$ cat config.mk
export PLATFORM = ihp-sg13g2
export DESIGN_NAME = ide_pio_engine_flat
export DESIGN_NICKNAME = d
export VERILOG_FILES = /design/src/rtl/ide_pkg.sv /design/src/rtl/ide_pio_engine_if.sv /design/src/rtl/ide_int_sync.sv /design/src/rtl/ide_pio_engine.sv /design/src/flat_wrapper.sv
export SDC_FILE = /design/constraint.sdc
export NUM_CORES = 1
export LEC_CHECK = 0
export ABC_AREA = 1
export BUFFER_PORTS_ARGS = -buffer_cell sg13g2_buf_2
export CAP_MARGIN = 40
export CELL_PAD_IN_SITES_DETAIL_PLACEMENT = 2
export CELL_PAD_IN_SITES_GLOBAL_PLACEMENT = 2
export CORE_UTILIZATION = 33
export CTS_BUF_LIST = sg13g2_buf_16
export DETAILED_ROUTE_END_ITERATION = 12
export GPL_TIMING_DRIVEN = 1
export PLACE_DENSITY_LB_ADDON = 0.1
export SLEW_MARGIN = 20
export SYNTH_ARGS = -nofsm -noshare
export SYNTH_HDL_FRONTEND = slang
export SYNTH_SLANG_ARGS = --single-unit
$ cat constraint.sdc
create_clock -name CLKCPU -period 2.3 [get_ports CLKCPU]
set_input_delay 0.115 -clock CLKCPU [delete_from_list [all_inputs] [get_ports CLKCPU]]
set_output_delay 0.115 -clock CLKCPU [all_outputs]
set_load 0.01 [all_outputs]
$ cat src/rtl/ide_pkg.sv
// Shared definitions for the Gayle-compatible IDE PIO engine: FSM encoding,
// address decode constants and 68020 DSACK termination codes.
package ide_pkg;

    typedef enum logic [2:0] {
        ST_IDLE,
        ST_SETUP,
        ST_STROBE,
        ST_ACK,
        ST_RECOVER
    } ide_state_e;

    // A[23:15] of the $DA0000 IDE window
    localparam logic [8:0] GAYLE_IDE_BASE = 9'h1B4;

    localparam int PORT_LSB   = 13;
    localparam int PORT_W     = 2;
    localparam int CS_SEL_BIT = 12;

    // 68020 dynamic bus sizing: DSACK1 low, DSACK0 high terminates as 16-bit
    localparam logic [1:0] DSACK16    = 2'b01;
    localparam logic [1:0] DSACK_IDLE = 2'b11;

    function automatic logic [PORT_W-1:0] port_idx(input logic [23:0] addr);
        return addr[PORT_LSB +: PORT_W];
    endfunction

endpackage

$ cat src/rtl/ide_pio_engine_if.sv
// CPU-side bus and IDE-side strobes of the PIO engine; the engine is the
// slave of the 68020 bus and the owner of the IDE strobes.
interface ide_pio_engine_if #(
    parameter int NCHAN = 2
);
    logic [23:0]        A;
    logic               AS20;
    logic               RW20;
    logic               HIT;
    logic [2*NCHAN-1:0] IDECS;
    logic               IOR;
    logic               IOW;
    logic [1:0]         DSACK;
    logic               BUSY;

    modport slave (
        input  A, AS20, RW20,
        output HIT, IDECS, IOR, IOW, DSACK, BUSY
    );

    modport master (
        output A, AS20, RW20,
        input  HIT, IDECS, IOR, IOW, DSACK, BUSY
    );

endinterface

$ cat src/rtl/ide_int_sync.sv
// Two-flop synchroniser for the asynchronous per-port IDE interrupts,
// masked and OR-reduced onto a single request line.
module ide_int_sync #(
    parameter int               NCHAN    = 2,
    parameter logic [NCHAN-1:0] INT_MASK = {NCHAN{1'b1}}
) (
    input  logic             clk,
    input  logic             rst_n,
    input  logic [NCHAN-1:0] irq_raw,
    output logic             irq_out
);

    logic [NCHAN-1:0] meta_q, meta_d;
    logic [NCHAN-1:0] sync_q, sync_d;

    always_comb begin
        meta_d = irq_raw;
        sync_d = meta_q;
    end

    always_ff @(posedge clk or negedge rst_n) begin
        if (!rst_n) begin
            meta_q <= '0;
            sync_q <= '0;
        end else begin
            meta_q <= meta_d;
            sync_q <= sync_d;
        end
    end

    // Level-sensitive: the request follows the source, nothing is latched
    assign irq_out = |(sync_q & INT_MASK);

endmodule

$ cat src/rtl/ide_pio_engine.sv
// Multi-port Gayle-style IDE PIO engine: decodes the $DA0000 window and runs
// a timed setup/strobe/acknowledge/recovery cycle with 16-bit DSACK.
module ide_pio_engine
    import ide_pkg::*;
#(
    parameter int               NCHAN     = 2,
    parameter int               T_SETUP   = 1,
    parameter int               T_ACTIVE  = 4,
    parameter int               T_RECOVER = 2,
    parameter logic [NCHAN-1:0] INT_MASK  = {NCHAN{1'b1}}
) (
    input  logic                CLKCPU,
    input  logic                RESET,
    ide_pio_engine_if.slave     bus,
    input  logic [NCHAN-1:0]    IDEINT,
    output logic                INT2
);

    localparam logic [3:0] SETUP_LOAD   = 4'(T_SETUP - 1);
    localparam logic [3:0] ACTIVE_LOAD  = 4'(T_ACTIVE - 1);
    localparam logic [3:0] RECOVER_LOAD = 4'(T_RECOVER - 1);

    ide_state_e         state_q, state_d;
    logic [3:0]         cnt_q, cnt_d;
    logic [PORT_W-1:0]  port_q, port_d;
    logic               cs_sel_q, cs_sel_d;
    logic               rw_q, rw_d;
    logic [2*NCHAN-1:0] idecs_q, idecs_d;
    logic               ior_q, ior_d;
    logic               iow_q, iow_d;
    logic [1:0]         dsack_q, dsack_d;

    logic hit;
    logic end_cycle;
    logic cs_on, strobe_on, ack_on;
    logic unused_addr;

    assign hit = (bus.A[23:15] == GAYLE_IDE_BASE)
              && (int'(port_idx(bus.A)) < NCHAN)
              && !bus.AS20;

    assign unused_addr = ^bus.A[11:0];

    always_comb begin
        // NOTE: every always_comb output gets a default first so no path leaves it unassigned (no latch).
        state_d   = state_q;
        cnt_d     = cnt_q;
        port_d    = port_q;
        cs_sel_d  = cs_sel_q;
        rw_d      = rw_q;
        end_cycle = 1'b0;

        case (state_q)
            ST_IDLE: begin
                if (hit) begin
                    port_d   = port_idx(bus.A);
                    cs_sel_d = bus.A[CS_SEL_BIT];
                    rw_d     = bus.RW20;
                    if (T_SETUP == 0) begin
                        state_d = ST_STROBE;
                        cnt_d   = ACTIVE_LOAD;
                    end else begin
                        state_d = ST_SETUP;
                        cnt_d   = SETUP_LOAD;
                    end
                end
            end
            ST_SETUP: begin
                if (bus.AS20) begin
                    end_cycle = 1'b1;
                end else if (cnt_q == 4'd0) begin
                    state_d = ST_STROBE;
                    cnt_d   = ACTIVE_LOAD;
                end else begin
                    cnt_d = cnt_q - 4'd1;
                end
            end
            ST_STROBE: begin
                if (bus.AS20) begin
                    end_cycle = 1'b1;
                end else if (cnt_q == 4'd0) begin
                    state_d = ST_ACK;
                end else begin
                    cnt_d = cnt_q - 4'd1;
                end
            end
            ST_ACK: begin
                if (bus.AS20) begin
                    end_cycle = 1'b1;
                end
            end
            ST_RECOVER: begin
                if (cnt_q == 4'd0) begin
                    state_d = ST_IDLE;
                end else begin
                    cnt_d = cnt_q - 4'd1;
                end
            end
            default: state_d = ST_IDLE;
        endcase

        // Normal completion and abort share the same exit path
        if (end_cycle) begin
            if (T_RECOVER == 0) begin
                state_d = ST_IDLE;
            end else begin
                state_d = ST_RECOVER;
                cnt_d   = RECOVER_LOAD;
            end
        end
    end

    // Outputs follow the current state one clock later, except that the
    // edge sampling AS20 high releases everything immediately.
    always_comb begin
        cs_on     = 1'b0;
        strobe_on = 1'b0;
        ack_on    = 1'b0;
        if (!end_cycle) begin
            case (state_q)
                ST_SETUP:  cs_on = 1'b1;
                ST_STROBE: begin
                    cs_on     = 1'b1;
                    strobe_on = 1'b1;
                end
                ST_ACK: begin
                    cs_on     = 1'b1;
                    strobe_on = 1'b1;
                    ack_on    = 1'b1;
                end
                default: ;
            endcase
        end

        for (int k = 0; k < 2*NCHAN; k++) begin
            idecs_d[k] = !(cs_on && (int'({port_q, cs_sel_q}) == k));
        end
        ior_d   = !(strobe_on && rw_q);
        iow_d   = !(strobe_on && !rw_q);
        dsack_d = ack_on ? DSACK16 : DSACK_IDLE;
    end

    always_ff @(posedge CLKCPU or negedge RESET) begin
        if (!RESET) begin
            state_q  <= ST_IDLE;
            cnt_q    <= 4'd0;
            port_q   <= '0;
            cs_sel_q <= 1'b0;
            rw_q     <= 1'b0;
            idecs_q  <= '1;
            ior_q    <= 1'b1;
            iow_q    <= 1'b1;
            dsack_q  <= DSACK_IDLE;
        end else begin
            // NOTE: non-blocking so every flop samples pre-edge values regardless of statement order.
            state_q  <= state_d;
            cnt_q    <= cnt_d;
            port_q   <= port_d;
            cs_sel_q <= cs_sel_d;
            rw_q     <= rw_d;
            idecs_q  <= idecs_d;
            ior_q    <= ior_d;
            iow_q    <= iow_d;
            dsack_q  <= dsack_d;
        end
    end

    assign bus.HIT   = hit;
    assign bus.IDECS = idecs_q;
    assign bus.IOR   = ior_q;
    assign bus.IOW   = iow_q;
    assign bus.DSACK = dsack_q;
    assign bus.BUSY  = (state_q != ST_IDLE);

    ide_int_sync #(
        .NCHAN    (NCHAN),
        .INT_MASK (INT_MASK)
    ) u_int_sync (
        .clk     (CLKCPU),
        .rst_n   (RESET),
        .irq_raw (IDEINT),
        .irq_out (INT2)
    );

endmodule

$ cat src/flat_wrapper.sv
// flat-port wrapper written by rule: the top's interface ports become plain ports
module ide_pio_engine_flat import ide_pkg::*;
#(
    parameter int               NCHAN     = 2,
    parameter int               T_SETUP   = 1,
    parameter int               T_ACTIVE  = 4,
    parameter int               T_RECOVER = 2,
    parameter logic [NCHAN-1:0] INT_MASK  = {NCHAN{1'b1}}
)
  (CLKCPU, RESET, IDEINT, INT2, bus_A, bus_AS20, bus_RW20, bus_HIT, bus_IDECS, bus_IOR, bus_IOW, bus_DSACK, bus_BUSY);
  ide_pio_engine_if #(.NCHAN(NCHAN)) bus_i ();
  input  logic CLKCPU;
  input  logic RESET;
  input  logic [NCHAN-1:0] IDEINT;
  output logic INT2;
  input wire logic [$bits(bus_i.A)-1:0] bus_A;
  input wire logic [$bits(bus_i.AS20)-1:0] bus_AS20;
  input wire logic [$bits(bus_i.RW20)-1:0] bus_RW20;
  output wire logic [$bits(bus_i.HIT)-1:0] bus_HIT;
  output wire logic [$bits(bus_i.IDECS)-1:0] bus_IDECS;
  output wire logic [$bits(bus_i.IOR)-1:0] bus_IOR;
  output wire logic [$bits(bus_i.IOW)-1:0] bus_IOW;
  output wire logic [$bits(bus_i.DSACK)-1:0] bus_DSACK;
  output wire logic [$bits(bus_i.BUSY)-1:0] bus_BUSY;
  assign bus_i.A = bus_A;
  assign bus_i.AS20 = bus_AS20;
  assign bus_i.RW20 = bus_RW20;
  assign bus_HIT = bus_i.HIT;
  assign bus_IDECS = bus_i.IDECS;
  assign bus_IOR = bus_i.IOR;
  assign bus_IOW = bus_i.IOW;
  assign bus_DSACK = bus_i.DSACK;
  assign bus_BUSY = bus_i.BUSY;
  ide_pio_engine #(.NCHAN(NCHAN), .T_SETUP(T_SETUP), .T_ACTIVE(T_ACTIVE), .T_RECOVER(T_RECOVER), .INT_MASK(INT_MASK)) u_core (.CLKCPU(CLKCPU), .RESET(RESET), .bus(bus_i), .IDEINT(IDEINT), .INT2(INT2));
endmodule
$ cat ihp-sg13g2_excerpts/config.mk
# Some lines of ihp-sg13g2/config.mk
# A value set with ?= is a default, which the design's own settings replace.
export DONT_USE_CELLS += \
sg13g2_lgcp_1 \
sg13g2_sighold \
sg13g2_slgcp_1 \
sg13g2_dfrbp_2
export IO_PLACER_V ?= Metal2
export IO_PLACER_H ?= Metal3
export CORE_MARGIN ?= 17.5
export PLACE_DENSITY ?= 0.65
export MIN_ROUTING_LAYER    ?= Metal2
export MAX_ROUTING_LAYER    ?= Metal5
$ cat ihp-sg13g2_excerpts/tech.lef
# Some lines of ihp-sg13g2/lef/sg13g2_tech.lef
LAYER Metal2
  TYPE ROUTING ;
  DIRECTION VERTICAL ;
  PITCH 0.48 ;
  WIDTH 0.20 ;
END Metal2
LAYER Metal3
  TYPE ROUTING ;
  DIRECTION HORIZONTAL ;
  PITCH 0.42 ;
  WIDTH 0.20 ;
END Metal3
LAYER Metal4
  TYPE ROUTING ;
  DIRECTION VERTICAL ;
  PITCH 0.48 ;
  WIDTH 0.20 ;
END Metal4
LAYER Metal5
  TYPE ROUTING ;
  DIRECTION HORIZONTAL ;
  PITCH 0.42 ;
  WIDTH 0.20 ;
END Metal5
# Some lines of ihp-sg13g2/lef/sg13g2_stdcell.lef
SITE CoreSite
  CLASS CORE ;
  SIZE 0.48 BY 3.78 ;
END CoreSite
$ cat ihp-sg13g2_excerpts/setRC.tcl
# Some lines of ihp-sg13g2/setRC.tcl
# Resistance in kohm and capacitance in pF, per um of wire. Final timing uses extracted values instead.
set_layer_rc -layer Metal2 -resistance 2.53519E-03 -capacitance 1.69121E-04
set_layer_rc -layer Metal3 -resistance 1.54329E-03 -capacitance 1.82832E-04
set_layer_rc -layer Metal4 -resistance 6.31424E-04 -capacitance 1.66454E-04
set_layer_rc -layer Metal5 -resistance 6.84051E-04 -capacitance 8.57431E-05
set_wire_rc -signal -resistance 2.07259E-03 -capacitance 1.73072E-04
set_wire_rc -clock -resistance 2.48603E-03 -capacitance 1.44812E-04
$ cat ihp-sg13g2_excerpts/cells.lib
/* Excerpt of the cell library that the flow read, with its values unchanged. It holds, for a
   selection of cell families, the type with the most instances after synthesis of run 1. It also
   covers part of the worst setup path after layout of run 1. Delay tables are given for some arcs
   of that path, cut to the rows and columns near its slews and loads. Further tables are examples,
   with their first few index points only. Other cells, attributes and tables are omitted. */
/* ihp-sg13g2/lib/sg13g2_stdcell_typ_1p20V_25C.lib */
library (sg13g2_stdcell_typ_1p20V_25C) {
  delay_model : table_lookup;
  capacitive_load_unit (1,pf);
  leakage_power_unit : "1pW";
  time_unit : "1ns";
  voltage_unit : "1V";
  input_threshold_pct_fall : 50;
  input_threshold_pct_rise : 50;
  nom_temperature : 25;
  nom_voltage : 1.2;
  output_threshold_pct_fall : 50;
  output_threshold_pct_rise : 50;
  slew_lower_threshold_pct_fall : 20;
  slew_lower_threshold_pct_rise : 20;
  slew_upper_threshold_pct_fall : 80;
  slew_upper_threshold_pct_rise : 80;
  operating_conditions (sg13g2_stdcell_typ_1p20V_25C) {
    process : 1;
    temperature : 25;
    voltage : 1.2;
  }
  lu_table_template (TIMING_DELAY_7x7ds1) {
    variable_1 : input_net_transition;
    variable_2 : total_output_net_capacitance;
  }
  power_lut_template (passive_POWER_7x1ds1) {
    variable_1 : input_transition_time;
  }
  cell (sg13g2_dfrbpq_1) {
    area : 48.9888;
    cell_leakage_power : 510.516;
    pin (Q) {
      direction : "output";
      function : "IQ";
      max_capacitance : 0.3;
      timing () {
        related_pin : "CLK";
        timing_sense : non_unate;
        timing_type : rising_edge;
        cell_rise (TIMING_DELAY_7x7ds1) {
          index_1 ("0.0186, 0.0966");
          index_2 ("0.0234, 0.039, 0.0648");
          values ( \
            "0.221556, 0.264872, 0.336742", \
            "0.259702, 0.303134, 0.374646" \
          );
        }
      }
    }
    pin (CLK) {
      direction : "input";
      capacitance : 0.00276968;
      internal_power () {
        rise_power (passive_POWER_7x1ds1) {
          index_1 ("0.0186, 0.0966");
          values ( \
            "0.0110468, 0.0106605" \
          );
        }
      }
    }
    pin (D) {
      direction : "input";
      capacitance : 0.00141962;
    }
    pin (RESET_B) {
      direction : "input";
      capacitance : 0.00508666;
    }
    ff (IQ,IQN) {
      clear : "RESET_B'";
      clocked_on : "CLK";
      next_state : "D";
    }
  }
  cell (sg13g2_inv_1) {
    area : 5.4432;
    cell_leakage_power : 63.0032;
    pin (Y) {
      direction : "output";
      function : "!(A)";
      max_capacitance : 0.3;
    }
    pin (A) {
      direction : "input";
      capacitance : 0.00286745;
    }
  }
  cell (sg13g2_nand2_1) {
    area : 7.2576;
    cell_leakage_power : 81.2456;
    pin (Y) {
      direction : "output";
      function : "!(A*B)";
      max_capacitance : 0.3;
      timing () {
        related_pin : "A";
        timing_sense : negative_unate;
        timing_type : combinational;
        cell_rise (TIMING_DELAY_7x7ds1) {
          index_1 ("0.0186, 0.0966");
          index_2 ("0.001, 0.0234");
          values ( \
            "0.022718, 0.0868603", \
            "0.0437056, 0.129513" \
          );
        }
        cell_fall (TIMING_DELAY_7x7ds1) {
          index_1 ("0.0186, 0.0966");
          index_2 ("0.001, 0.0234, 0.039");
          values ( \
            "0.0301493, 0.124142, 0.187883", \
            "0.0529312, 0.165599, 0.230177" \
          );
        }
      }
    }
    pin (A) {
      direction : "input";
      capacitance : 0.00288593;
    }
    pin (B) {
      direction : "input";
      capacitance : 0.00297812;
    }
  }
  cell (sg13g2_nand2_2) {
    area : 10.8864;
    pin (Y) {
      direction : "output";
      function : "!(A*B)";
      max_capacitance : 0.6;
      timing () {
        related_pin : "A";
        timing_sense : negative_unate;
        timing_type : combinational;
        cell_rise (TIMING_DELAY_7x7ds1) {
          index_1 ("0.0186, 0.0966");
          index_2 ("0.001, 0.0468, 0.078");
          values ( \
            "0.0204448, 0.0866931, 0.130066", \
            "0.0389719, 0.129352, 0.17423" \
          );
        }
      }
    }
    pin (A) {
      direction : "input";
      capacitance : 0.00559162;
    }
    pin (B) {
      direction : "input";
      capacitance : 0.00571313;
    }
  }
  cell (sg13g2_nand3_1) {
    area : 9.072;
    pin (Y) {
      direction : "output";
      function : "!(A*B*C)";
      max_capacitance : 0.3;
      timing () {
        related_pin : "A";
        timing_sense : negative_unate;
        timing_type : combinational;
        cell_fall (TIMING_DELAY_7x7ds1) {
          index_1 ("0.0186, 0.0966");
          index_2 ("0.001, 0.0234, 0.039");
          values ( \
            "0.0439296, 0.180243, 0.273306", \
            "0.0694206, 0.217081, 0.310674" \
          );
        }
      }
    }
    pin (A) {
      direction : "input";
      capacitance : 0.00287977;
    }
    pin (B) {
      direction : "input";
      capacitance : 0.00300949;
    }
    pin (C) {
      direction : "input";
      capacitance : 0.00297917;
    }
  }
  cell (sg13g2_nor2_2) {
    area : 10.8864;
    pin (Y) {
      direction : "output";
      function : "!(A+B)";
      max_capacitance : 0.3;
      timing () {
        related_pin : "A";
        timing_sense : negative_unate;
        timing_type : combinational;
        cell_fall (TIMING_DELAY_7x7ds1) {
          index_1 ("0.0966, 0.174");
          index_2 ("0.001, 0.0234, 0.039, 0.0648");
          values ( \
            "0.0488899, 0.091966, 0.11369, 0.145627", \
            "0.0630889, 0.119788, 0.147083, 0.184969" \
          );
        }
      }
      timing () {
        related_pin : "B";
        timing_sense : negative_unate;
        timing_type : combinational;
        cell_rise (TIMING_DELAY_7x7ds1) {
          index_1 ("0.0186, 0.0966");
          index_2 ("0.001, 0.0234");
          values ( \
            "0.0310609, 0.0993172", \
            "0.0515849, 0.133242" \
          );
        }
      }
    }
    pin (A) {
      direction : "input";
      capacitance : 0.00580332;
    }
    pin (B) {
      direction : "input";
      capacitance : 0.00560432;
    }
  }
}
## Word level (Yosys, flattened, before mapping)

Index checks and enable logic that the tools add are counted.

- Output and inout bits: 11
- Word-level logic and storage cells: 79
- Input bits: 30
- Register bits: 23

- Add/subtract/negate cells: 1
- Mux-type cells: 24
- Reductions and logical operators: 27
- Eq/ne operators: 15
- Magnitude comparators: 1

Operator list:

| cell | count |
|---|---|
| 4-bit two-way mux | 6 |
| 3-bit two-way mux | 7 |
| 4-bit case mux with 4 select lines | 1 |
| 3-bit case mux with 5 select lines | 1 |
| 3-bit by 2-bit == test with 1-bit output (second input constant) | 3 |
| 3-bit == test (second input constant) | 3 |
| 9-bit == test (second input constant) | 1 |
| 3-bit by 1-bit != test with 1-bit output (second input constant) | 3 |
| 3-bit by 2-bit != test with 1-bit output (second input constant) | 3 |
| 1-bit logical AND | 8 |
| 1-bit logical NOT | 8 |
| 1-bit two-way mux | 8 |
| 7-bit AND reduction | 1 |
| 3-bit logical NOT | 2 |
| 5-bit nonzero test | 1 |
| 4-bit logical NOT | 1 |
| 4-bit AND reduction | 1 |
| 2-bit OR reduction | 2 |
| 4-bit by 1-bit subtractor with 4-bit output (second input constant) | 1 |
| 3-bit by 1-bit == test with 1-bit output (second input constant) | 1 |
| 3-bit nonzero test | 1 |
| 3-bit OR reduction | 1 |
| 2-bit < comparator (second input constant) | 1 |
| 2-bit two-way mux | 1 |
| other kinds (2) | 2 |

## Longest topological paths before layout

Gate-level depths: netlist of run 1.

- Word-level depth: 6
- Depth in mapped cells: 9

## Modules after synthesis

Synthesis of run 1 repeated with hierarchy kept, for this count alone.

- Cell total of the unflattened synthesis: 134
- Area total of the unflattened synthesis: 2039.4 sq um

Modules (own cells, without submodules):

| module | cells an instance | area an instance (sq um) | times used |
|---|---|---|---|
| ide_pio_engine | 127 | 1818.0 | 1 |
| ide_int_sync | 7 | 221.4 | 1 |

## Worst setup path after synthesis of run 1

Ideal clock, no wire load.

- Kind: register to register
- Start point: register u_core.state_q[1]
- End point: register u_core.state_q[2]
- Cell stages (with the launch flop): 9
- Data arrival time: 0.734 ns
- Setup slack: 1.447 ns
- Buffers on the path: 0
- Setup time: 0.120 ns
- Cells stage by stage: dfrbpq_1 nor2_2 nor2_2 nand2_1 nand2_2 nand3_1 nand2_2 nand2_1 nand2_1

- Cells in the longest elaborated chain, start to end: 5

Ends and longest elaborated chain:

| element | line | text |
|---|---|---|
| start, declared | ide_pio_engine.sv:23 | `ide_state_e state_q, state_d;` |
| start signal, assigned | ide_pio_engine.sv:156 | `state_q <= state_d;` |
| 3-bit by 1-bit == test with 1-bit output / 3-bit by 2-bit == test with 1-bit output (equally long branches) | ide_pio_engine.sv:53 | `case (state_q)` |
| 3-bit OR reduction (no source line) | n/a |  |
| 1-bit two-way mux | n/a |  |
| 3-bit by 1-bit != test with 1-bit output (no source line), or another cell as far along | n/a |  |
| 7-bit AND reduction (no source line) | n/a |  |

Parallel ways exist; a longest one is shown, timed or not.
A chain may end at the register's enable or synchronous reset.

## Worst setup path after layout of run 1

Ends and elaborated chain as after synthesis.

## The excerpt's cells in the synthesized netlist of run 1

Instances and area:

| library cell | count | area (sq um) |
|---|---|---|
| nand2_1 | 30 | 217.7 |
| dfrbpq_1 | 22 | 1077.8 |
| inv_1 | 18 | 98.0 |
| nand2_2 | 9 | 98.0 |
| nand3_1 | 7 | 63.5 |
| nor2_2 | 5 | 54.4 |
| other types (15) | 40 | 390.1 |
| all cells | 131 | 1999.5 |

## Worst setup path after layout of run 1, arc by arc

With extracted wires. A load is pins plus wire; the timer also models wire resistance, so a delay can differ from the table's value at that load.

- Kind: register to register
- Clock arrival at the launching flip-flop: 0.1342 ns

Arcs:

| library cell | pins | edges | input wire delay (ns) | input transition (ns) | load (pF) | cell delay (ns) | output arrival (ns) |
|---|---|---|---|---|---|---|---|
| dfrbpq_1 | CLK->Q | rise->rise | 0.0000 | 0.0224 | 0.0294 | 0.2397 | 0.3739 |
| nor2_2 | A->Y | rise->fall | 0.0006 | 0.1249 | 0.0263 | 0.1065 | 0.4810 |
| nor2_2 | B->Y | fall->rise | 0.0001 | 0.0705 | 0.0110 | 0.0792 | 0.5603 |
| nand2_1 | A->Y | rise->fall | 0.0001 | 0.0690 | 0.0112 | 0.0929 | 0.6533 |
| nand2_2 | A->Y | fall->rise | 0.0001 | 0.0799 | 0.0185 | 0.0673 | 0.7208 |
| nand3_1 | A->Y | rise->fall | 0.0003 | 0.0560 | 0.0148 | 0.1434 | 0.8644 |
| nand2_2 | B->Y | fall->rise | 0.0002 | 0.1436 | 0.0117 | 0.0793 | 0.9439 |
| nand2_1 | A->Y | rise->fall | 0.0001 | 0.0574 | 0.0039 | 0.0550 | 0.9990 |
| nand2_1 | A->Y | fall->rise | 0.0000 | 0.0489 | 0.0023 | 0.0351 | 1.0341 |

- Data arrival time: 1.0342 ns
- Required time: 2.3154 ns
- Setup slack: 1.2813 ns

==> results of run 1 <==
## cell type report
class | instances | share of cell area [%]
clock buffers | 5 | 9.084
repair buffers | 30 | 10.68
multi-input cells | 88 | 32.12
clock inverters | 2 | 0.4360
flip-flops and latches | 22 | 43.17
inverters | 19 | 4.215
tie cells | 1 | 0.2907
## where the power goes
group          internal [mW]  switching, mW
clock network          0.319          0.122
registers              0.601         0.0340
logic                  0.127          0.215
## state kept, by name, indices dropped and copies added (netlist names)
| name | count |
|---|---|
| u_core.cs_sel_q | 1 |
| u_core.u_int_sync.sync_q | 2 |
| u_core.rw_q | 1 |
| u_core.bus.IOR | 1 |
| u_core.bus.DSACK | 1 |
| u_core.port_q | 2 |
| u_core.u_int_sync.meta_q | 2 |
| u_core.cnt_q | 4 |
| u_core.bus.IDECS | 4 |
| u_core.state_q | 3 |
| u_core.bus.IOW | 1 |
## worst reg2reg max path: cells and delay by family (launching register included)
family / cells / stage delay (ns)
flip-flops: 1 / 0.24
AND/OR/NAND/NOR: 8 / 0.67
## layout by cell type (no fill, tap or decap), types with 3 or more instances in the layout
| cell | instances |
|---|---|
| nor2_1 | 10 |
| nor2_2 | 5 |
| buf_1 | 3 |
| a21oi_1 | 4 |
| nor3_1 | 8 |
| nand2_1 | 30 |
| nor2b_1 | 3 |
| buf_16 | 5 |
| nand2b_1 | 3 |
| inv_1 | 20 |
| nand2_2 | 9 |
| nand3_1 | 7 |
| mux2_2 | 3 |
| buf_2 | 27 |
| dfrbpq_1 | 22 |
## final timing paths
kind / end / cells past startpoint / slack, ns
min reg2reg: u_core.u_int_sync.sync_q[0] / 0 / 0.19
min in group asynchronous: u_core.bus.DSACK[1] / 1 / 0.21
max in group asynchronous: u_core.bus.IDECS[2] / 3 / 1.62
max reg2reg: u_core.state_q[2] / 8 / 1.28
min: u_core.u_int_sync.meta_q[0] / 1 / 0.07
max: u_core.state_q[2] / 8 / 1.28
## per-stage QoR
step	cells	util (%)	setup WS, ns	hold WS (ns)
6_report	167	42.73	1.281	0.06847
5_1_grt	167	42.73	1.102	0.06064
4_1_cts	167	42.73	1.262	0.06169
3_5_place_dp	160	38.66	1.258	0.1853
3_3_place_gp	160	38.66	1.291	0.1847
2_1_floorplan	131	-	1.447	0.1472
## metal layers
layer | up-vias | global-route usage [%]
Metal1 | 495 | -
Metal2 | 350 | 13.25
Metal3 | 0 | 6.532
Metal4 | 0 | 0
Metal5 | - | 0
## cells by family (layout without fill, tap and decap cells)
kind of cell / after synthesis / in the layout / synth area share [%]
compound gates: 5 / 5 / 2.541
xor+xnor: 2 / 2 / 1.452
buf+inv: 20 / 56 / 5.626
flops: 22 / 22 / 53.90
mux: 3 / 3 / 2.995
other cells: 1 / 1 / 0.3630
simple gates: 78 / 78 / 33.12
==> qor.txt, run 1 <==
Setup CP Type: reg2reg
Post-route setup TNS: 0 ns
CP delay by family, top: simple AND/OR/NAND/NOR gates
Hold Crit Class: in2reg
Syn Std Cell Area: 0.001999 mm2
CORE AREA: 0.005842 mm2
Final Cell Area: 0.002497 mm2
Hold_sp: IDEINT[0]
Min cycle time layout: 1.019 ns
Rows: 20
Number of global-route vias before repair: 989
Synth cell types: 21
Crit path capture type: register
CTS sink count: 22
RSZ-0062 raised after global routing: false
Power Dens Cells: 567.6 mW/mm2
PostCTS Resize Cnt: 0
Worst-case clock buffer depth: 2
CP Launch Point: u_core.state_q[1]
Initial antenna violation count: 0
H-tree depth: 2
Antenna Nets Post-Route: 0
Worst Setup Start Kind: register
Starting Density: 34.22%
Synth Instances: 131
Largest net degree at the start of global routing: 9
First-pass GRT wire length: 6465 um
Leading area contributor after synthesis: dfrbpq_1
Seq cells post-synth: 22
Mean Syn Cell Area: 15.26 um2
Post-synthesis sequential area ratio: 53.90%
Final setup fails: 0
Dominant cell by count in the synthesized netlist: nand2_1
Fillers: 394
# diodes: 0
Max-fanout violation count: 0
Pleak: 219.1 nW
CP arrival: 1.03 ns
Die area: 0.01273 mm2
CTS buffer count: 5
CP cell instances: nor2_2 -> nor2_2 -> nand2_1 -> nand2_2 -> nand3_1 -> nand2_2 -> nand2_1 -> nand2_1
Port buffer count: 27
Slowest CP cell: dfrbpq_1
Number of remaining DRC errors: 0
Mapped Nets: 161
Metal4 Routed Length: 0 um
Max layer used: Metal3
Boundary pin count: 41
Share of layout cells above drive strength 1: 30.54%
Via count: 845
Wire length on Metal3: 1463 um
Status: finished clean
Post-CTS Repair Setup Buffers: 0
Post-synth top area share: 53.90%
Crit Path Max Fanout: 5
DRT Pass-1 Iters: 3
Final wirelength: 3877 um
FMAX: 981.6 MHz
Hold Buf Count CTS: 0
Buf/Inv on CP: 0
Routed vias/inst: 5.060
CP peak stage delay: 0.24 ns
Critical Path RT: 2.32 ns
Die width: 112.8 um
Main synth FF type: dfrbpq_1
Metal2 WL: 2413 um
DP HPWL: 3185 um
Well Taps: 0
All-Layer GR Usage: 4.732%
Multi-input gate area: 802.0 um2
Yosys Warn Count: 1
Total gr overflow: 0
Max-slew headroom: 91.36%
Routability cong.: 0.4530
Worst-Margin Slew: 0.2166 ns
Final hold violations: 0
Placed Area: 0.002259 mm2
Mean routed wirelength per cell: 23.22 um
Critical Path Most Common Cell: nand2_1
Synth area leaders: dfrbpq_1 (54%), nand2_1 (11%), inv_1 (4.9%)
Root Buffer: buf_16
RR Startpoint: u_core.state_q[1]
Synth top cells by count: nand2_1 (30), dfrbpq_1 (22), inv_1 (18)
Worst skew pair latency: 0.13 ns
Tot Pwr: 1.417 mW
Skew final: 0.001555 ns
Peak supply drop: 2856 uV
Area delta synth->final: 24.86%
Clk pin slew, worst setup/hold paths: 0.02 ns
Fin crit share: 44.29%
Flip-flop and latch area: 0.001078 mm2
Drt initial violations: 42
Number of max-cap violations: 0
Slew Viols, Final: 0
Die Y: 112.8 um
Nets: 197
CTS tree: done
No activity file was read; power rests on OpenSTA's default activity.
==> inputs of run 2 (changes only) <==
Settings changed: CORE_UTILIZATION 33 to 28.
Clock period 2.3 ns to 0.8 ns, I/O delays scaled along.
==> run 2 against run 1 <==
Effect of this change:
- the flow now finishes with violations (setup timing)
- sequential share of layout area down 6.5 points
- largest cell class unchanged
- critical path depth up 1
- worst hold slack better by 0.037 ns
- register-to-register slack worse by 1.4 ns
- non-clock buffer count up 42
- cell count up 26%
- maximum frequency up 9.1%
- highest routed layer is now Metal4
- count of clock-buffer cells in the layout unchanged
- first-iteration DRC count up 29%
- die area up 12%
- critical endpoint is now u_core.state_q[0]
==> qor.txt, run 2 (synthesis results as in run 1) <==
Status: complete, but fails checks
Failing checks: setup timing
Die Y: 119.5 um (+5.9%)
Hold_sp: bus_RW20
Number of remaining DRC errors: 0 (unchanged)
DRT Pass-1 Iters: 4 (+1)
CTS buffer count: 5 (unchanged)
Pleak: 241.6 nW (+10%)
CORE AREA: 0.006668 mm2 (+14%)
Routability cong.: 0.4468 (-1.4%)
Power Dens Cells: 1576 mW/mm2 (+180%)
FF-to-FF End: u_core.state_q[0]
Fin crit share: 116.7% (+72 points)
Global Route Metal2 Usage: 12.58% (-0.67 points)
CP arrival: 0.95 ns (-0.08 ns)
Drt initial violations: 54 (+29%)
Setup CP Type: reg2reg
Worst Setup Start Kind: register
Metal3 GRT Util: 6.911% (+0.38 points)
Final wirelength: 4628 um (+19%)
Final Cell Area: 0.002954 mm2 (+18%)
# diodes: 0 (unchanged)
All-Layer GR Usage: 4.700% (-0.032 points)
Skew final: 0.001839 ns (+0.0002845 ns)
Final Util: 44.30% (+1.6 points)
Crit Path Max Fanout: 4 (-1)
Metal4 Routed Length: 5 um (+5 um)
FMAX: 1071 MHz (+9.1%)
Final setup fails: 16 (+16)
Metal2 WL: 2822 um (+17%)
Global route hottest layer: Metal2
Critical Path RT: 0.82 ns (-1.50 ns)
Flip-flop and latch area: 0.001083 mm2 (+0.51%)
Area delta synth->final: 47.73%
Max-slew headroom: 92.51% (+1.2 points)
RR Startpoint: u_core.state_q[0]
Nets: 239 (+21%)
Worst skew pair latency: 0.13 ns (about the same)
Most frequent cells in the layout: buf_2 (35), buf_1 (34), nand2_1 (21)
Hold Slack: 0.1050 ns (+0.03657 ns)
Commonest non-fill, non-tap cell in the layout: buf_2
Worst Hold Path Cells: 2 (+1)
Worst-case clock buffer depth: 2 (unchanged)
Total gr overflow: 0 (unchanged)
Wire length on Metal3: 1800 um (+23%)
Peak supply drop: 13640 uV (+380%)
Min cycle time layout: 0.9340 ns (-0.08476 ns)
Die width: 119.5 um (+5.9%)
Reg2Reg Depth: 9 (+1)
RSZ-0062 raised after global routing: true
Multi-input gate area: 889.1 um2 (+11%)
Metal4 GRT Util: 0% (unchanged)
Worst-Margin Slew: 0.1877 ns (-0.02889 ns)
Rows: 21 (+5.0%)
Share of layout cells above drive strength 1: 40.00% (+9.5 points)
Boundary pin count: 41 (unchanged)
Final hold violations: 0 (unchanged)
Well Taps: 0 (unchanged)
CTS tree: done
Port buffer count: 27 (unchanged)
Root Buffer: buf_16
Clk pin slew, worst setup/hold paths: 0.02 ns (about the same)
Slew Viols, Final: 0 (unchanged)
Crit path capture type: register
Number of global-route vias before repair: 1136 (+15%)
Mean routed wirelength per cell: 22.04 um (-5.1%)
Fillers: 469 (+19%)
Antenna Nets Post-Route: 0 (unchanged)
Via count: 1017 (+20%)
Hold Crit Class: in2reg
CP cell instances: nor2_2 -> nand2_2 -> buf_2 -> buf_2 -> inv_2 -> a21oi_2 -> nand2_2 -> nand2_1 -> nand2_1
DP HPWL: 3567 um (+12%)
First-pass GRT wire length: 7380 um (+14%)
Number of max-cap violations: 0 (unchanged)
CTS sink count: 22 (unchanged)
Initial antenna violation count: 0 (unchanged)
CP delay by family, top: simple AND/OR/NAND/NOR gates
Routed vias/inst: 4.843 (-4.3%)
Max-fanout violation count: 0 (unchanged)
Final Worst Setup Slack: -0.1340 ns (-1.415 ns)
Slowest CP cell: dfrbpq_2
R2R Setup Slk: -0.13 ns (-1.42 ns)
Die area: 0.01428 mm2 (+12%)
Buf/Inv on CP: 3 (+3)
H-tree depth: 2 (unchanged)
Placed Area: 0.002446 mm2 (+8.3%)
Starting Density: 29.99% (-4.2 points)
CP peak stage delay: 0.18 ns (-0.06 ns)
Worst Hold End: u_core.rw_q
Largest net degree at the start of global routing: 9 (unchanged)
[run 2: cell types whose count changed in the layout (fill, tap and decap cells not counted), sizes merged]
cell         before  now
buf              35   75
dlygate4sd3       0    2
inv              21   22
[run 2: worst max-delay path by stage]
stage / from / endpoint / slack [ns] / depth (start not counted)
floorplan: u_core.state_q[0] / u_core.cs_sel_q / -0.03 / 4
detailed placement: bus_A[14] / u_core.cs_sel_q / -0.20 / 7
global route: u_core.state_q[0] / u_core.state_q[0] / -0.20 / 9
global placement: bus_A[14] / u_core.port_q[0] / -0.15 / 7
finish: u_core.state_q[0] / u_core.state_q[0] / -0.13 / 9
CTS: u_core.state_q[1] / u_core.port_q[0] / -0.14 / 5
[run 2: what timing repair did]
action,in CTS,in global routing
pin swaps,6,7
endpoints found under the setup margin,15,17
gates cloned,0,0
resized for setup,14,14
hold buffers,2,0
endpoints found under the hold margin,2,0
setup buffers,10,8
[run 2: report_power, final]
group          total [mW]  switching, mW  internal (mW)
sequential           1.81         0.0740           1.74
combinational        1.58          0.859          0.718
clock                1.27          0.347          0.920
total                4.66           1.28           3.38
[run 2: final cells by class]
class	count	share of cell area, %
flip-flops and latches	22	36.67
clock inverters	3	0.5528
repair buffers	72	21.01
clock buffers	5	7.678
tie cells	1	0.2457
multi-input cells	88	30.10
inverters	19	3.747
[run 2: metal layers]
layer / vias to the layer above / share of wire [%]
Metal1: 576 / -
Metal2: 437 / 61
Metal3: 4 / 39
Metal4: 0 / 0.11
Metal5: - / 0
[run 2: through the flow]
stage / setup TNS [ns] / setup slack [ns] / power (mW) / cells
after floorplan: -0.1522 / -0.02742 / 2.544 / 131
after global placement: -1.118 / -0.1509 / 2.998 / 184
after detailed placement: -1.752 / -0.1957 / 3.041 / 184
after CTS: -1.402 / -0.1438 / 4.512 / 204
after global routing: -2.771 / -0.2043 / 4.940 / 210
final: -1.709 / -0.1340 / 4.656 / 210
==> inputs of run 3 (changes only) <==
Settings changed: SYNTH_HIERARCHICAL from default to 1.
==> run 3 against run 2 <==
Effect of this change:
- the flow still finishes with violations (setup timing)
- count of clock-buffer cells in the layout is the same
- die area grew 1.4%
- sequential power grew 3%
- wire length grew 0.71%
- flip-flop and latch count is the same
- non-clock buffer count grew 1
==> qor.txt, run 3 <==
Status: complete, but fails checks
Failing checks: setup timing
Crit Path Max Fanout: 5 (+1)
Peak supply drop: 12720 uV (-6.8%)
CTS buffer count: 5 (unchanged)
Final hold violations: 0 (unchanged)
H-tree depth: 2 (unchanged)
Hold Crit Class: in2reg
Yosys Warn Count: 5 (+4)
CP arrival: 0.98 ns (+0.03 ns)
Root Buffer: buf_16
Die area: 0.01448 mm2 (+1.4%)
Routability cong.: 0.4460 (-0.18%)
Worst skew pair latency: 0.13 ns (about the same)
Number of max-cap violations: 0 (unchanged)
Mean Syn Cell Area: 15.22 um2 (-0.29%)
Well Taps: 0 (unchanged)
Die Y: 120.3 um (+0.70%)
Min cycle time layout: 0.9594 ns (+0.02545 ns)
CTS tree: done
Crit path capture type: register
Post-route setup TNS: -1.525 ns (+0.1835 ns)
Dominant cell by count in the synthesized netlist: nand2_1
Critical Path RT: 0.82 ns (about the same)
RSZ-0062 raised after global routing: true
Net Sw Power: 1.448 mW (+13%)
Hold Slack: 0.07164 ns (-0.03340 ns)
Reg2Reg Depth: 9 (unchanged)
Final setup fails: 14 (-2)
Routed vias/inst: 5.023 (+3.7%)
Setup CP Type: reg2reg
Via count: 1070 (+5.2%)
Multi-input gate area: 880.0 um2 (-1.0%)
Sw frac: 29.81% (+2.3 points)
Post-synth top area share: 52.85% (-1.1 points)
Number of global-route vias before repair: 1220 (+7.4%)
Worst-case clock buffer depth: 2 (unchanged)
Power Dens Cells: 1638 mW/mm2 (+3.9%)
Commonest non-fill, non-tap cell in the layout: buf_1
Dpl ws: -0.1922 ns (+0.003595 ns)
Boundary pin count: 41 (unchanged)
Fillers: 485 (+3.4%)
First-pass GRT wire length: 7624 um (+3.3%)
FMAX: 1042 MHz (-2.7%)
Total gr overflow: 0 (unchanged)
Critical Path Most Common Cell: nand2_2
Mean routed wirelength per cell: 21.88 um (-0.71%)
Die width: 120.3 um (+0.70%)
Drt initial violations: 35 (-35%)
Area delta synth->final: 45.46%
DRT Pass-1 Iters: 3 (-1)
Synth cell types: 26 (+24%)
Rows: 22 (+4.8%)
CTS sink count: 22 (unchanged)
Final wirelength: 4661 um (+0.71%)
DP HPWL: 3696 um (+3.6%)
Fin crit share: 119.9% (+3.2 points)
Synth top cells by count: nand2_1 (31), dfrbpq_1 (22), inv_1 (16)
Antenna Nets Post-Route: 0 (unchanged)
Most frequent cells in the layout: buf_1 (36), buf_2 (34), nand2_2 (22)
Starting Density: 28.86% (-1.1 points)
Main synth FF type: dfrbpq_1
Slew Viols, Final: 0 (unchanged)
Clock power share: 26.1% (-1.1 points)
Comb pwr share: 35.3% (+1.4 points)
Clk pin slew, worst setup/hold paths: 0.02 ns (about the same)
Slowest CP cell: dfrbpq_2
Reg power frac: 38.6% (-0.3 points)
Pleak: 269.2 nW (+11%)
Seq cells post-synth: 22 (unchanged)
Synth area leaders: dfrbpq_1 (53%), nand2_1 (11%), nand3_1 (4.4%)
Leading area contributor after synthesis: dfrbpq_1
Flip-flop and latch area: 0.001083 mm2 (unchanged)
Share of layout cells above drive strength 1: 38.97% (-1.0 points)
Skew final: 0.001835 ns (-0.000003830 ns)
Nets: 242 (+1.3%)
Worst-Margin Slew: 0.1412 ns (-0.04654 ns)
Synth Instances: 134 (+2.3%)
Port buffer count: 27 (unchanged)
CORE AREA: 0.007065 mm2 (+6.0%)
CP peak stage delay: 0.19 ns (about the same)
Largest net degree at the start of global routing: 9 (unchanged)
Syn Std Cell Area: 0.002039 mm2 (+2.0%)
Worst Setup Start Kind: register
Initial antenna violation count: 0 (unchanged)
CP cell instances: nor2_2 -> nand2_2 -> nand2_2 -> nand2_1 -> nand2_1 -> nand2_2 -> nand2_2 -> nand2_2 -> nand2_2
All-Layer GR Usage: 4.722% (+0.022 points)
Max-slew headroom: 94.37% (+1.9 points)
Int Power: 3.410 mW (+1.0%)
Post-synthesis sequential area ratio: 52.85% (-1.1 points)
Final Worst Setup Slack: -0.1594 ns (-0.02545 ns)
Worst Hold Path Cells: 3 (+1)
# diodes: 0 (unchanged)
Number of remaining DRC errors: 0 (unchanged)
Max-fanout violation count: 0 (unchanged)
Mapped Nets: 164 (+1.9%)
run 3: routing by layer:
layer | vias up | GRT usage [%] | wire [um] | share of wire (%)
Metal1 | 594 | - | - | -
Metal2 | 476 | 12.54 | 2829 | 61
Metal3 | 0 | 7.015 | 1831 | 39
Metal4 | 0 | 0 | 0 | 0
Metal5 | - | 0 | 0 | 0
run 3: cells by family (layout without fill, tap and decap cells):
kind of cell / after synthesis / count (layout) / synth area share (%)
AOI/OAI and AO/OA: 7 / 7 / 3.381
xor gates and xnor gates: 2 / 2 / 1.423
buffers and inverters: 23 / 102 / 7.740
DFF: 22 / 22 / 52.85
muxes: 1 / 1 / 0.8897
other: 1 / 1 / 0.3559
and+or+nand+nor: 78 / 78 / 33.36
run 3: per-stage QoR:
step	instance area [um2]	total power [mW]	instances	utilization (%)
2_1_floorplan	2065	2.791	134	-
3_3_place_gp	2551	3.327	193	36.11
3_5_place_dp	2551	3.359	193	36.11
4_1_cts	2908	4.766	211	41.17
5_1_grt	2967	5.147	213	41.99
6_report	2967	4.859	213	41.99
run 3: worst paths after layout:
kind | startpoint | endpoint | slack (ns)
min in group asynchronous | RESET | u_core/bus.IOW | 0.17
worst max-delay path | u_core/state_q[1] | u_core/cnt_q[0] | -0.16
max in group asynchronous | RESET | u_core/cs_sel_q | 0.43
worst min register to register | u_core/u_int_sync/meta_q[0] | u_core/u_int_sync/sync_q[0] | 0.19
worst min-delay path | bus_RW20 | u_core/rw_q | 0.07
worst max register to register | u_core/state_q[1] | u_core/cnt_q[0] | -0.16
run 3: final cells by class:
type / instances / area share (%)
Tie cell: 1 / 0.2446
Multi-Input combinational cell: 88 / 29.66
Timing Repair Buffer: 73 / 21.10
Clock buffer: 5 / 7.645
Sequential cell: 22 / 36.51
Inverter: 21 / 4.281
Clock inverter: 3 / 0.5505
run 3: power groups by stage:
stage	registers (mW)	clock network [mW]	logic, mW
floorplan	1.85	0	0.939
global placement	1.87	0	1.46
detailed placement	1.88	0	1.48
CTS	1.87	1.29	1.61
global route	1.89	1.33	1.92
finish	1.87	1.27	1.72
run 3: critical path: cells and delay by family, from the launching register on:
family        cells  cell delay, ns
simple gates      9            0.64
flops             1            0.19
run 3: timing repair:
action	in CTS	in global routing
endpoints found under the setup margin	14	15
hold buffers	2	0
gates resized for setup	6	11
pin swaps	8	7
hold endpoints to repair	2	0
setup buffers	9	3
